## src/rtl/seq_pattern_gen_pkg.sv

```systemverilog
// rtl/seq_pattern_gen_pkg.sv - state encoding shared by the serial pattern generator
// The encoding is visible on the A/B outputs, so the values are fixed.
package seq_gen_pkg;

  typedef enum logic [1:0] {
    ST_IDLE = 2'b00,
    ST_SEND = 2'b01,
    ST_GAP  = 2'b10,
    ST_DONE = 2'b11
  } state_t;

endpackage

```

## src/rtl/seq_pattern_gen_if.sv

```systemverilog
// rtl/seq_pattern_gen_if.sv - request and serial-output bundle of seq_pattern_gen
// master drives the request, slave is the generator.
interface seq_pattern_gen_if #(
  parameter int WIDTH = 8,
  parameter int LW    = $clog2(WIDTH + 1),
  parameter int RW    = 4
);

  logic             start;
  logic [WIDTH-1:0] pattern_in;
  logic [LW-1:0]    length_in;
  logic [RW-1:0]    repeat_in;
  logic             x;
  logic             x_valid;
  logic             busy;
  logic             done;
  logic             A;
  logic             B;

  modport master (
    output start, pattern_in, length_in, repeat_in,
    input  x, x_valid, busy, done, A, B
  );

  modport slave (
    input  start, pattern_in, length_in, repeat_in,
    output x, x_valid, busy, done, A, B
  );

endinterface

```

## src/rtl/seq_pattern_gen_shifter.sv

```systemverilog
// rtl/seq_pattern_gen_shifter.sv - loadable MSB-first shifter with shadow copy and bit counter
// Parity accumulator exists only with SEQ_PATTERN_GEN_PARITY_EN defined.
module seq_gen_shifter #(
  parameter int WIDTH = 8,
  parameter int LW    = $clog2(WIDTH + 1)
) (
  input  logic             clk,
  input  logic             reset,
  input  logic             load,
  input  logic             reload,
  input  logic             shift,
  input  logic [WIDTH-1:0] data,
  output logic             msb,
  output logic [LW-1:0]    cnt
`ifdef SEQ_PATTERN_GEN_PARITY_EN
  ,
  output logic             parity
`endif
);

  logic [WIDTH-1:0] shreg;
  logic [WIDTH-1:0] shadow;

  assign msb = shreg[WIDTH-1];

  always_ff @(posedge clk) begin
    if (reset) begin
      shreg  <= '0;
      shadow <= '0;
      cnt    <= '0;
    end else if (load) begin
      shreg  <= data;
      shadow <= data;
      cnt    <= '0;
    end else if (reload) begin
      shreg <= shadow;
      cnt   <= '0;
    end else if (shift) begin
      shreg <= {shreg[WIDTH-2:0], 1'b0};
      cnt   <= cnt + LW'(1);
    end
  end

`ifdef SEQ_PATTERN_GEN_PARITY_EN
  always_ff @(posedge clk) begin
    if (reset || load || reload) begin
      parity <= 1'b0;
    end else if (shift) begin
      parity <= parity ^ shreg[WIDTH-1];
    end
  end
`endif

endmodule

```

## src/rtl/seq_pattern_gen.sv

```systemverilog
// rtl/seq_pattern_gen.sv - repeating MSB-first serial pattern source with idle gap
// Optional even-parity bit per frame under SEQ_PATTERN_GEN_PARITY_EN.
module seq_pattern_gen
  import seq_gen_pkg::*;
#(
  parameter int WIDTH      = 8,
  parameter int LW         = $clog2(WIDTH + 1),
  parameter int RW         = 4,
  parameter int GAP_CYCLES = 1
) (
  input  logic                clk,
  input  logic                reset,
  seq_pattern_gen_if.slave    bus
);

  localparam int              GW       = (GAP_CYCLES > 1) ? $clog2(GAP_CYCLES) : 1;
  localparam logic [GW-1:0]   GAP_LAST = GW'((GAP_CYCLES > 0) ? GAP_CYCLES - 1 : 0);
  localparam logic [LW-1:0]   LEN_MAX  = LW'(WIDTH);

  state_t        st;
  logic [LW-1:0] len;
  logic [RW-1:0] reps;
  logic [GW-1:0] gcnt;
  logic          load;
  logic          reload;
  logic          shift;
  logic          msb;
  logic [LW-1:0] cnt;
  logic          frame_end;
  logic          bit_out;

`ifdef SEQ_PATTERN_GEN_PARITY_EN
  logic parity;
  logic par_slot;
  // the parity slot holds the shifter still so the accumulator stays valid
  assign par_slot  = (cnt == len);
  assign frame_end = par_slot;
  assign bit_out   = par_slot ? parity : msb;
  assign shift     = (st == ST_SEND) && !par_slot;
`else
  assign frame_end = (cnt == len - LW'(1));
  assign bit_out   = msb;
  assign shift     = (st == ST_SEND);
`endif

  assign load   = (st == ST_IDLE) && bus.start && (bus.length_in != '0);
  assign reload = ((st == ST_SEND) && frame_end && (reps != '0) && (GAP_CYCLES == 0))
               || ((st == ST_GAP) && (gcnt == GAP_LAST));

  seq_gen_shifter #(.WIDTH(WIDTH), .LW(LW)) u_shifter (
    .clk    (clk),
    .reset  (reset),
    .load   (load),
    .reload (reload),
    .shift  (shift),
    .data   (bus.pattern_in),
    .msb    (msb),
    .cnt    (cnt)
`ifdef SEQ_PATTERN_GEN_PARITY_EN
    ,
    .parity (parity)
`endif
  );

  // outputs present the state of the previous cycle, so x, x_valid, done and A/B stay aligned
  always_ff @(posedge clk) begin
    if (reset) begin
      st          <= ST_IDLE;
      len         <= '0;
      reps        <= '0;
      gcnt        <= '0;
      bus.x       <= 1'b0;
      bus.x_valid <= 1'b0;
      bus.busy    <= 1'b0;
      bus.done    <= 1'b0;
      bus.A       <= 1'b0;
      bus.B       <= 1'b0;
    end else begin
      bus.x            <= (st == ST_SEND) & bit_out;
      bus.x_valid      <= (st == ST_SEND);
      bus.busy         <= (st != ST_IDLE);
      bus.done         <= (st == ST_DONE);
      {bus.A, bus.B}   <= st;
      case (st)
        ST_IDLE: begin
          if (load) begin
            len  <= (bus.length_in > LEN_MAX) ? LEN_MAX : bus.length_in;
            reps <= bus.repeat_in;
            st   <= ST_SEND;
          end
        end
        ST_SEND: begin
          if (frame_end) begin
            if (reps != '0) begin
              reps <= reps - RW'(1);
              if (GAP_CYCLES > 0) begin
                gcnt <= '0;
                st   <= ST_GAP;
              end
            end else begin
              st <= ST_DONE;
            end
          end
        end
        ST_GAP: begin
          if (gcnt == GAP_LAST) st <= ST_SEND;
          else                  gcnt <= gcnt + GW'(1);
        end
        ST_DONE: st <= ST_IDLE;
        default: st <= ST_IDLE;
      endcase
    end
  end

endmodule

```

## src/flat_wrapper.sv

```systemverilog
// flat-port wrapper written by rule: the top's interface ports become plain ports
module seq_pattern_gen_flat import seq_gen_pkg::*;
#(
  parameter int WIDTH      = 8,
  parameter int LW         = $clog2(WIDTH + 1),
  parameter int RW         = 4,
  parameter int GAP_CYCLES = 1
)
  (clk, reset, bus_start, bus_pattern_in, bus_length_in, bus_repeat_in, bus_x, bus_x_valid, bus_busy, bus_done, bus_A, bus_B);
  seq_pattern_gen_if #(.WIDTH(WIDTH), .LW(LW), .RW(RW)) bus_i ();
  input  logic clk;
  input  logic reset;
  input wire logic [$bits(bus_i.start)-1:0] bus_start;
  input wire logic [$bits(bus_i.pattern_in)-1:0] bus_pattern_in;
  input wire logic [$bits(bus_i.length_in)-1:0] bus_length_in;
  input wire logic [$bits(bus_i.repeat_in)-1:0] bus_repeat_in;
  output wire logic [$bits(bus_i.x)-1:0] bus_x;
  output wire logic [$bits(bus_i.x_valid)-1:0] bus_x_valid;
  output wire logic [$bits(bus_i.busy)-1:0] bus_busy;
  output wire logic [$bits(bus_i.done)-1:0] bus_done;
  output wire logic [$bits(bus_i.A)-1:0] bus_A;
  output wire logic [$bits(bus_i.B)-1:0] bus_B;
  assign bus_i.start = bus_start;
  assign bus_i.pattern_in = bus_pattern_in;
  assign bus_i.length_in = bus_length_in;
  assign bus_i.repeat_in = bus_repeat_in;
  assign bus_x = bus_i.x;
  assign bus_x_valid = bus_i.x_valid;
  assign bus_busy = bus_i.busy;
  assign bus_done = bus_i.done;
  assign bus_A = bus_i.A;
  assign bus_B = bus_i.B;
  seq_pattern_gen #(.WIDTH(WIDTH), .LW(LW), .RW(RW), .GAP_CYCLES(GAP_CYCLES)) u_core (.clk(clk), .reset(reset), .bus(bus_i));
endmodule
```

## config.mk

```make
export PLATFORM = asap7
export DESIGN_NAME = seq_pattern_gen_flat
export DESIGN_NICKNAME = d
export VERILOG_FILES = /design/src/rtl/seq_pattern_gen_pkg.sv /design/src/rtl/seq_pattern_gen_if.sv /design/src/rtl/seq_pattern_gen_shifter.sv /design/src/rtl/seq_pattern_gen.sv /design/src/flat_wrapper.sv
export SDC_FILE = /design/constraint.sdc
export NUM_CORES = 1
export LEC_CHECK = 0
export BUFFER_PORTS_ARGS = -buffer_cell BUFx2_ASAP7_75t_R
export CAP_MARGIN = 5
export CORE_UTILIZATION = 28
export CORNER = TC
export CTS_CLUSTER_DIAMETER = 5
export CTS_CLUSTER_SIZE = 10
export DETAILED_ROUTE_END_ITERATION = 8
export SYNTH_ARGS = -nofsm -noshare
export SYNTH_HDL_FRONTEND = slang
export SYNTH_SLANG_ARGS = --single-unit
```

## constraint.sdc

```tcl
# times in ps, capacitances in fF
create_clock -name clk -period 274 [get_ports clk]
set_input_delay 13.7 -clock clk [delete_from_list [all_inputs] [get_ports clk]]
set_output_delay 13.7 -clock clk [all_outputs]
set_load 0.5 [all_outputs]
```

==> flow_summary.ini, run 1 <==
[synthesis]
synth_warnings = 1
synth-seq-cells = 36
async_reset_ff_frac = 0
synth_top_area_share = 0.387
yosysTopAreaCell = DFFHQNx1
synth-main-ff-cell = DFFHQNx1
syn_area_per_cell_um2 = 0.130
synth_area_leaders = DFFHQNx1 39%, AND3x1 6.1%, AO21x1 6.1%, AOI211x1 5.2%, OA211x2 5.2%
netlist_instances = 209
ys_types = 29
syn-num-nets = 228
yosysSeqAreaShare = 0.387
syn_area_um2 = 27.1

[cells_and_area]
layout_commonest_cell = BUFx2
syn_to_final_growth_pct = 19.8
layout_common_cells = 43 x BUFx2, 36 x DFFHQNx1, 25 x INVx1
final_core_util = 0.342
drive_gt1_frac = 0.383
finish.instance_area_um2 = 32.5
fin_nets = 271
num_antenna_cells = 0

[clock_network]
cts_resized = 0
cts_buffers = 5
postCtsSetupRepairBufs = 0
hold_buffers = 12
root_buffer = BUFx2
clk_pin_slew_worst_paths_ps = 35
htreeDepth = 2
clk-insertion-delay-late_ps = 53
cts_max_path_buffers = 2
cts_tree = done
cts_sinks = 36

[route]
wirelength_um = 512
ant_nets = 0
wl_per_cell_um = 1.58
drc = 0
via_count = 1939
drt-initial-drc-count = 42
first_pass_iters = 4
via_per_inst = 5.97

[sta]
fin_tns_setup_ps = 0
drv_slew = 0
worst_slew_pin_slew_ps = 64.1
slew_headroom = 0.800
grt_setup_unrepaired = no
hold_viol = 0
period_share = 0.911
fin_ws_ps = 24.5
layout_min_cycle_time_ps = 249
finalSetupViolations = 0
fin_skew_ps = 4.47
fmax_mhz = 4010

[worst_hold_path]
hold_class = in2reg
whs_path_depth = 3

[worst_setup_path]
crit_fanout = 8
worstPathArrival_ps = 291
startpoint = u_core.st[1]$_SDFFE_PP0P_
worst_setup_path_end_kind = flop
slowest_stage = DFFHQNx1
cp_top_family = simple AND/OR/NAND/NOR gates
required_ps = 316
crit_type = reg2reg
r2r_slack_ps = 25
cp.depth = 5
regToRegStartpoint = u_core.st[1]$_SDFFE_PP0P_
r2r-end = u_core.u_shifter.cnt[3]$_SDFFE_PP0P_
worstPathCellList = INVx1, OR4x1, OR2x2, XOR2x2, AND2x2
worstSetupStartpointType = flop
path_buf_inv = 1
endpoint = u_core.u_shifter.cnt[3]$_SDFFE_PP0P_
slowest_delay_ps = 69
reg2regPathDepth = 5

[global_routing]
grt_pass1_wl_um = 853
overflow = 0
grt_pass1_vias = 1883
track_usage = 0.0474
grt_max_degree = 20

[outcome]
status = finished clean

[pwr]
power_density_nw_per_um2 = 11300
power_mw = 0.366
ir_drop_mv = 2.88
p_leak_nw = 26.0

[die]
die_x_um = 11.8
die_area_um2 = 140
core_area_um2 = 95.0
rows = 36
start_util = 0.286
io_pins = 25
die_height_um = 11.8

[run]
cap_violations = 0

[placement]
place_worst_setup_slack_ps = 29.0
port_buffers = 24
dpl_cell_area_um2 = 30.8
hpwl_um = 379
gp_congestion = 0.533
-- stage by stage --
stage | hold WS, ps | std cells
2_1_floorplan | 33.1 | 209
3_3_place_gp | 51.0 | 304
3_5_place_dp | 51.4 | 304
4_1_cts | 0.141 | 324
5_1_grt | 1.48 | 325
6_report | 1.13 | 325
-- cell usage after synthesis, types with 3 or more instances --
cell type  count
NAND2x1       14
OA21x2         6
AND3x1        19
OA211x2       12
INVx1         25
BUFx6f         3
AO22x1         3
AO21x1        19
AOI211x1       8
BUFx2          8
AO32x1         4
NOR2x1        10
AO221x1        3
OR4x1          4
AND2x2        13
OR3x1          4
AOI21x1        4
DFFHQNx1      36
-- power breakdown --
part	switching (mW)	leakage, nW	internal [mW]
Sequential	0.0101	8.07	0.173
Combinational	0.0438	17.1	0.0470
Clock	0.0532	0.793	0.0388
Total	0.107	26.0	0.259
-- metal layers --
metal	up-vias	global-route usage	wire, µm	part of all wire
M3	70	0.0903	231	0.45
M2	1040	0.109	225	0.44
M5	0	0.0169	14	0.027
M4	14	0.0163	40	0.078
M6	0	0	0	0
M7	-	0	0	0
M1	815	-	-	-
-- flip-flops by register name, indices dropped and copies added (netlist names) --
| signal | count |
|---|---|
| u_core.len | 4 |
| u_core.bus.B | 1 |
| u_core.reps | 4 |
| u_core.bus.done | 1 |
| u_core.st | 2 |
| u_core.bus.A | 1 |
| u_core.bus.busy | 1 |
| u_core.bus.x | 1 |
| u_core.u_shifter.cnt | 4 |
| u_core.u_shifter.shreg | 8 |
| u_core.bus.x_valid | 1 |
| u_core.u_shifter.shadow | 8 |
-- area by class of cell --
type | count | area (µm²)
multi-input combinational | 136 | 14.4
sequential | 36 | 10.5
fill | 461 | 62.5
clock inverter | 1 | 0.0729
tap | 72 | 2.10
timing repair buffer | 48 | 3.66
inverter | 25 | 1.09
clock buffer | 7 | 0.642
-- worst min path at each step --
stage	startpoint	to
3_3_place_gp	bus_pattern_in[5]	u_core.u_shifter.shadow[5]$_SDFFE_PP0P_
6_report	reset	u_core.u_shifter.shreg[7]$_SDFFE_PP0P_
3_5_place_dp	bus_pattern_in[2]	u_core.u_shifter.shadow[2]$_SDFFE_PP0P_
4_1_cts	bus_repeat_in[3]	u_core.reps[3]$_SDFFE_PP0P_
5_1_grt	bus_pattern_in[4]	u_core.u_shifter.shadow[4]$_SDFFE_PP0P_
2_1_floorplan	bus_length_in[3]	u_core.len[3]$_SDFFE_PP0P_
-- logic make-up after synthesis --
group                     after synthesis  share of synthesized area
AOI/OAI and AO/OA                      62                      0.275
buffers and inverters                  37                     0.0811
DFF                                    36                      0.387
and+or+nand+nor                        69                      0.227
xor gates and xnor gates                5                     0.0301
-- worst register-to-register path, stage delays in order (launching register included) --
cell and delay, ps:
DFFHQNx1 69, INVx1 36, OR4x1 52, OR2x2 30, XOR2x2 33, AND2x2 19
Power figures use the tool's default switching activity.
==> run 2, diff against run 1 <==
--- a/config.mk
+++ b/config.mk
@@ -12,3 +12,3 @@
 export CTS_CLUSTER_DIAMETER = 5
-export CTS_CLUSTER_SIZE = 10
+export CTS_CLUSTER_SIZE = 40
 export DETAILED_ROUTE_END_ITERATION = 8
==> constraint.sdc (replaced) <==
# times in ps, capacitances in fF
create_clock -name clk -period 274 [get_ports clk]
set_input_delay 68.5 -clock clk [delete_from_list [all_inputs] [get_ports clk]]
set_output_delay 68.5 -clock clk [all_outputs]
set_load 0.5 [all_outputs]
==> flow_summary.ini, run 2 (same netlist as run 1, synthesis figures left out) <==
[outcome]
status = finished clean

[sta]
period_share = 0.909
grt_setup_unrepaired = no
fin_tns_setup_ps = 0
slew_headroom = 0.728
hold_viol = 0
whs_ps = 42.1
drv_slew = 0
layout_min_cycle_time_ps = 249
fmax_mhz = 4020
fin_skew_ps = 4.84
worst_slew_pin_slew_ps = 87.0
finalSetupViolations = 0

[clock_network]
cts_buffers = 5
cts_sinks = 36
clk_pin_slew_worst_paths_ps = 36
hold_buffers = 0
clk-insertion-delay-late_ps = 54
cts_tree = done
cts_max_path_buffers = 2
cts_resized = 0
htreeDepth = 2
root_buffer = BUFx2
postCtsSetupRepairBufs = 0

[global_routing]
grt_max_degree = 20
track_usage = 0.0462
grt_pass1_wl_um = 817
overflow = 0
grt_pass1_vias = 1826

[pwr]
p_int_mw = 0.276
power.share.switching = 0.277
p_leak_nw = 26.0
ir_drop_mv = 2.38
comb_power_share = 0.237
power_frac_seq = 0.480
power_frac_clock = 0.283
power_density_nw_per_um2 = 11900
p_switching_mw = 0.106

[die]
core_area_um2 = 95.0
io_pins = 25
die_height_um = 11.8
die_area_um2 = 140
die_x_um = 11.8
rows = 36
start_util = 0.286

[cells_and_area]
fin_nets = 262
final_cells = 316
syn_to_final_growth_pct = 18.4
drive_gt1_frac = 0.361
layout_common_cells = 36 x DFFHQNx1, 29 x BUFx2, 25 x INVx1
layout_commonest_cell = DFFHQNx1
num_antenna_cells = 0
finish.instance_area_um2 = 32.1
final_core_util = 0.338
largest_registers = u_core.u_shifter.shadow x8, u_core.u_shifter.shreg x8

[route]
drt-initial-drc-count = 35
via_count = 1925
via_per_inst = 6.09
drc = 0
wirelength_um = 507
ant_nets = 0
first_pass_iters = 3
wl_per_cell_um = 1.60

[worst_setup_path]
required_ps = 315
slowest_stage = DFFHQNx1
worstSetupStartpointType = flop
startpoint = u_core.st[1]$_SDFFE_PP0P_
crit_fanout = 19
regToRegStartpoint = u_core.st[1]$_SDFFE_PP0P_
crit_type = reg2reg
worstPathArrival_ps = 290
worst_setup_path_end_kind = flop
worstPathCellList = BUFx3, AND2x2, AO221x1, AO21x1, AO32x1
slowest_delay_ps = 68

[placement]
dp_cells = 308
hpwl_um = 380
dpl_cell_area_um2 = 31.2
gp_congestion = 0.527
port_buffers = 24

[worst_hold_path]
hold_class = in2reg
min-delay-start = bus_pattern_in[1]

[run]
cap_violations = 0
run 2: cell types whose count changed in the layout (fill, tap and decap cells not counted):
cell | before | now
BUFx2 | 43 | 29
BUFx4f | 0 | 1
BUFx10 | 1 | 2
BUFx3 | 11 | 14
BUFx6f | 0 | 1
INVx3 | 1 | 0
run 2: final timing paths:
| path | cells past startpoint | end | slack [ps] |
|---|---|---|---|
| worst max-delay path | 5 | u_core.reps[3]$_SDFFE_PP0P_ | 25 |
| worst min-delay path | 2 | u_core.u_shifter.shadow[1]$_SDFFE_PP0P_ | 42 |
| worst max register to register | 5 | u_core.reps[3]$_SDFFE_PP0P_ | 25 |
| worst min register to register | 1 | u_core.u_shifter.shreg[1]$_SDFFE_PP0P_ | 56 |
run 2: routing by layer:
| metal | routed length (µm) | track usage |
|---|---|---|
| M4 | 48 | 0.0154 |
| M3 | 234 | 0.0878 |
| M2 | 207 | 0.104 |
| M7 | 0 | 0 |
| M5 | 17 | 0.0190 |
| M6 | 0 | 0 |
run 2: power by group through the flow:
| stage | registers, mW | logic (mW) | clock network (mW) |
|---|---|---|---|
| 2_1_floorplan | 0.189 | 0.0745 | 0 |
| 6_report | 0.183 | 0.0907 | 0.108 |
| 3_3_place_gp | 0.190 | 0.0904 | 0 |
| 3_5_place_dp | 0.190 | 0.0907 | 0 |
| 5_1_grt | 0.184 | 0.0957 | 0.114 |
| 4_1_cts | 0.183 | 0.0911 | 0.110 |
run 2: layout make-up:
type / count / area [µm²]
fillers: 478 / 62.9
flip-flops and latches: 36 / 10.5
clock buffers: 8 / 0.889
inverters: 25 / 1.09
well taps: 72 / 2.10
repair buffers: 39 / 3.12
multi-input cells: 136 / 14.4
run 2: per-stage QoR:
| step | setup slack [ps] | power, mW |
|---|---|---|
| 2_1_floorplan | 19.1 | 0.263 |
| 6_report | 25.1 | 0.382 |
| 3_5_place_dp | -1.49 | 0.281 |
| 3_3_place_gp | 0.347 | 0.281 |
| 4_1_cts | 25.9 | 0.385 |
| 5_1_grt | 16.8 | 0.394 |
run 2: worst max-delay path, delay by kind of cell (launching register included):
| family | cells | cell delay (ps) |
|---|---|---|
| simple gates | 1 | 42 |
| compound gates | 3 | 83 |
| buf+inv | 1 | 43 |
| flops | 1 | 68 |
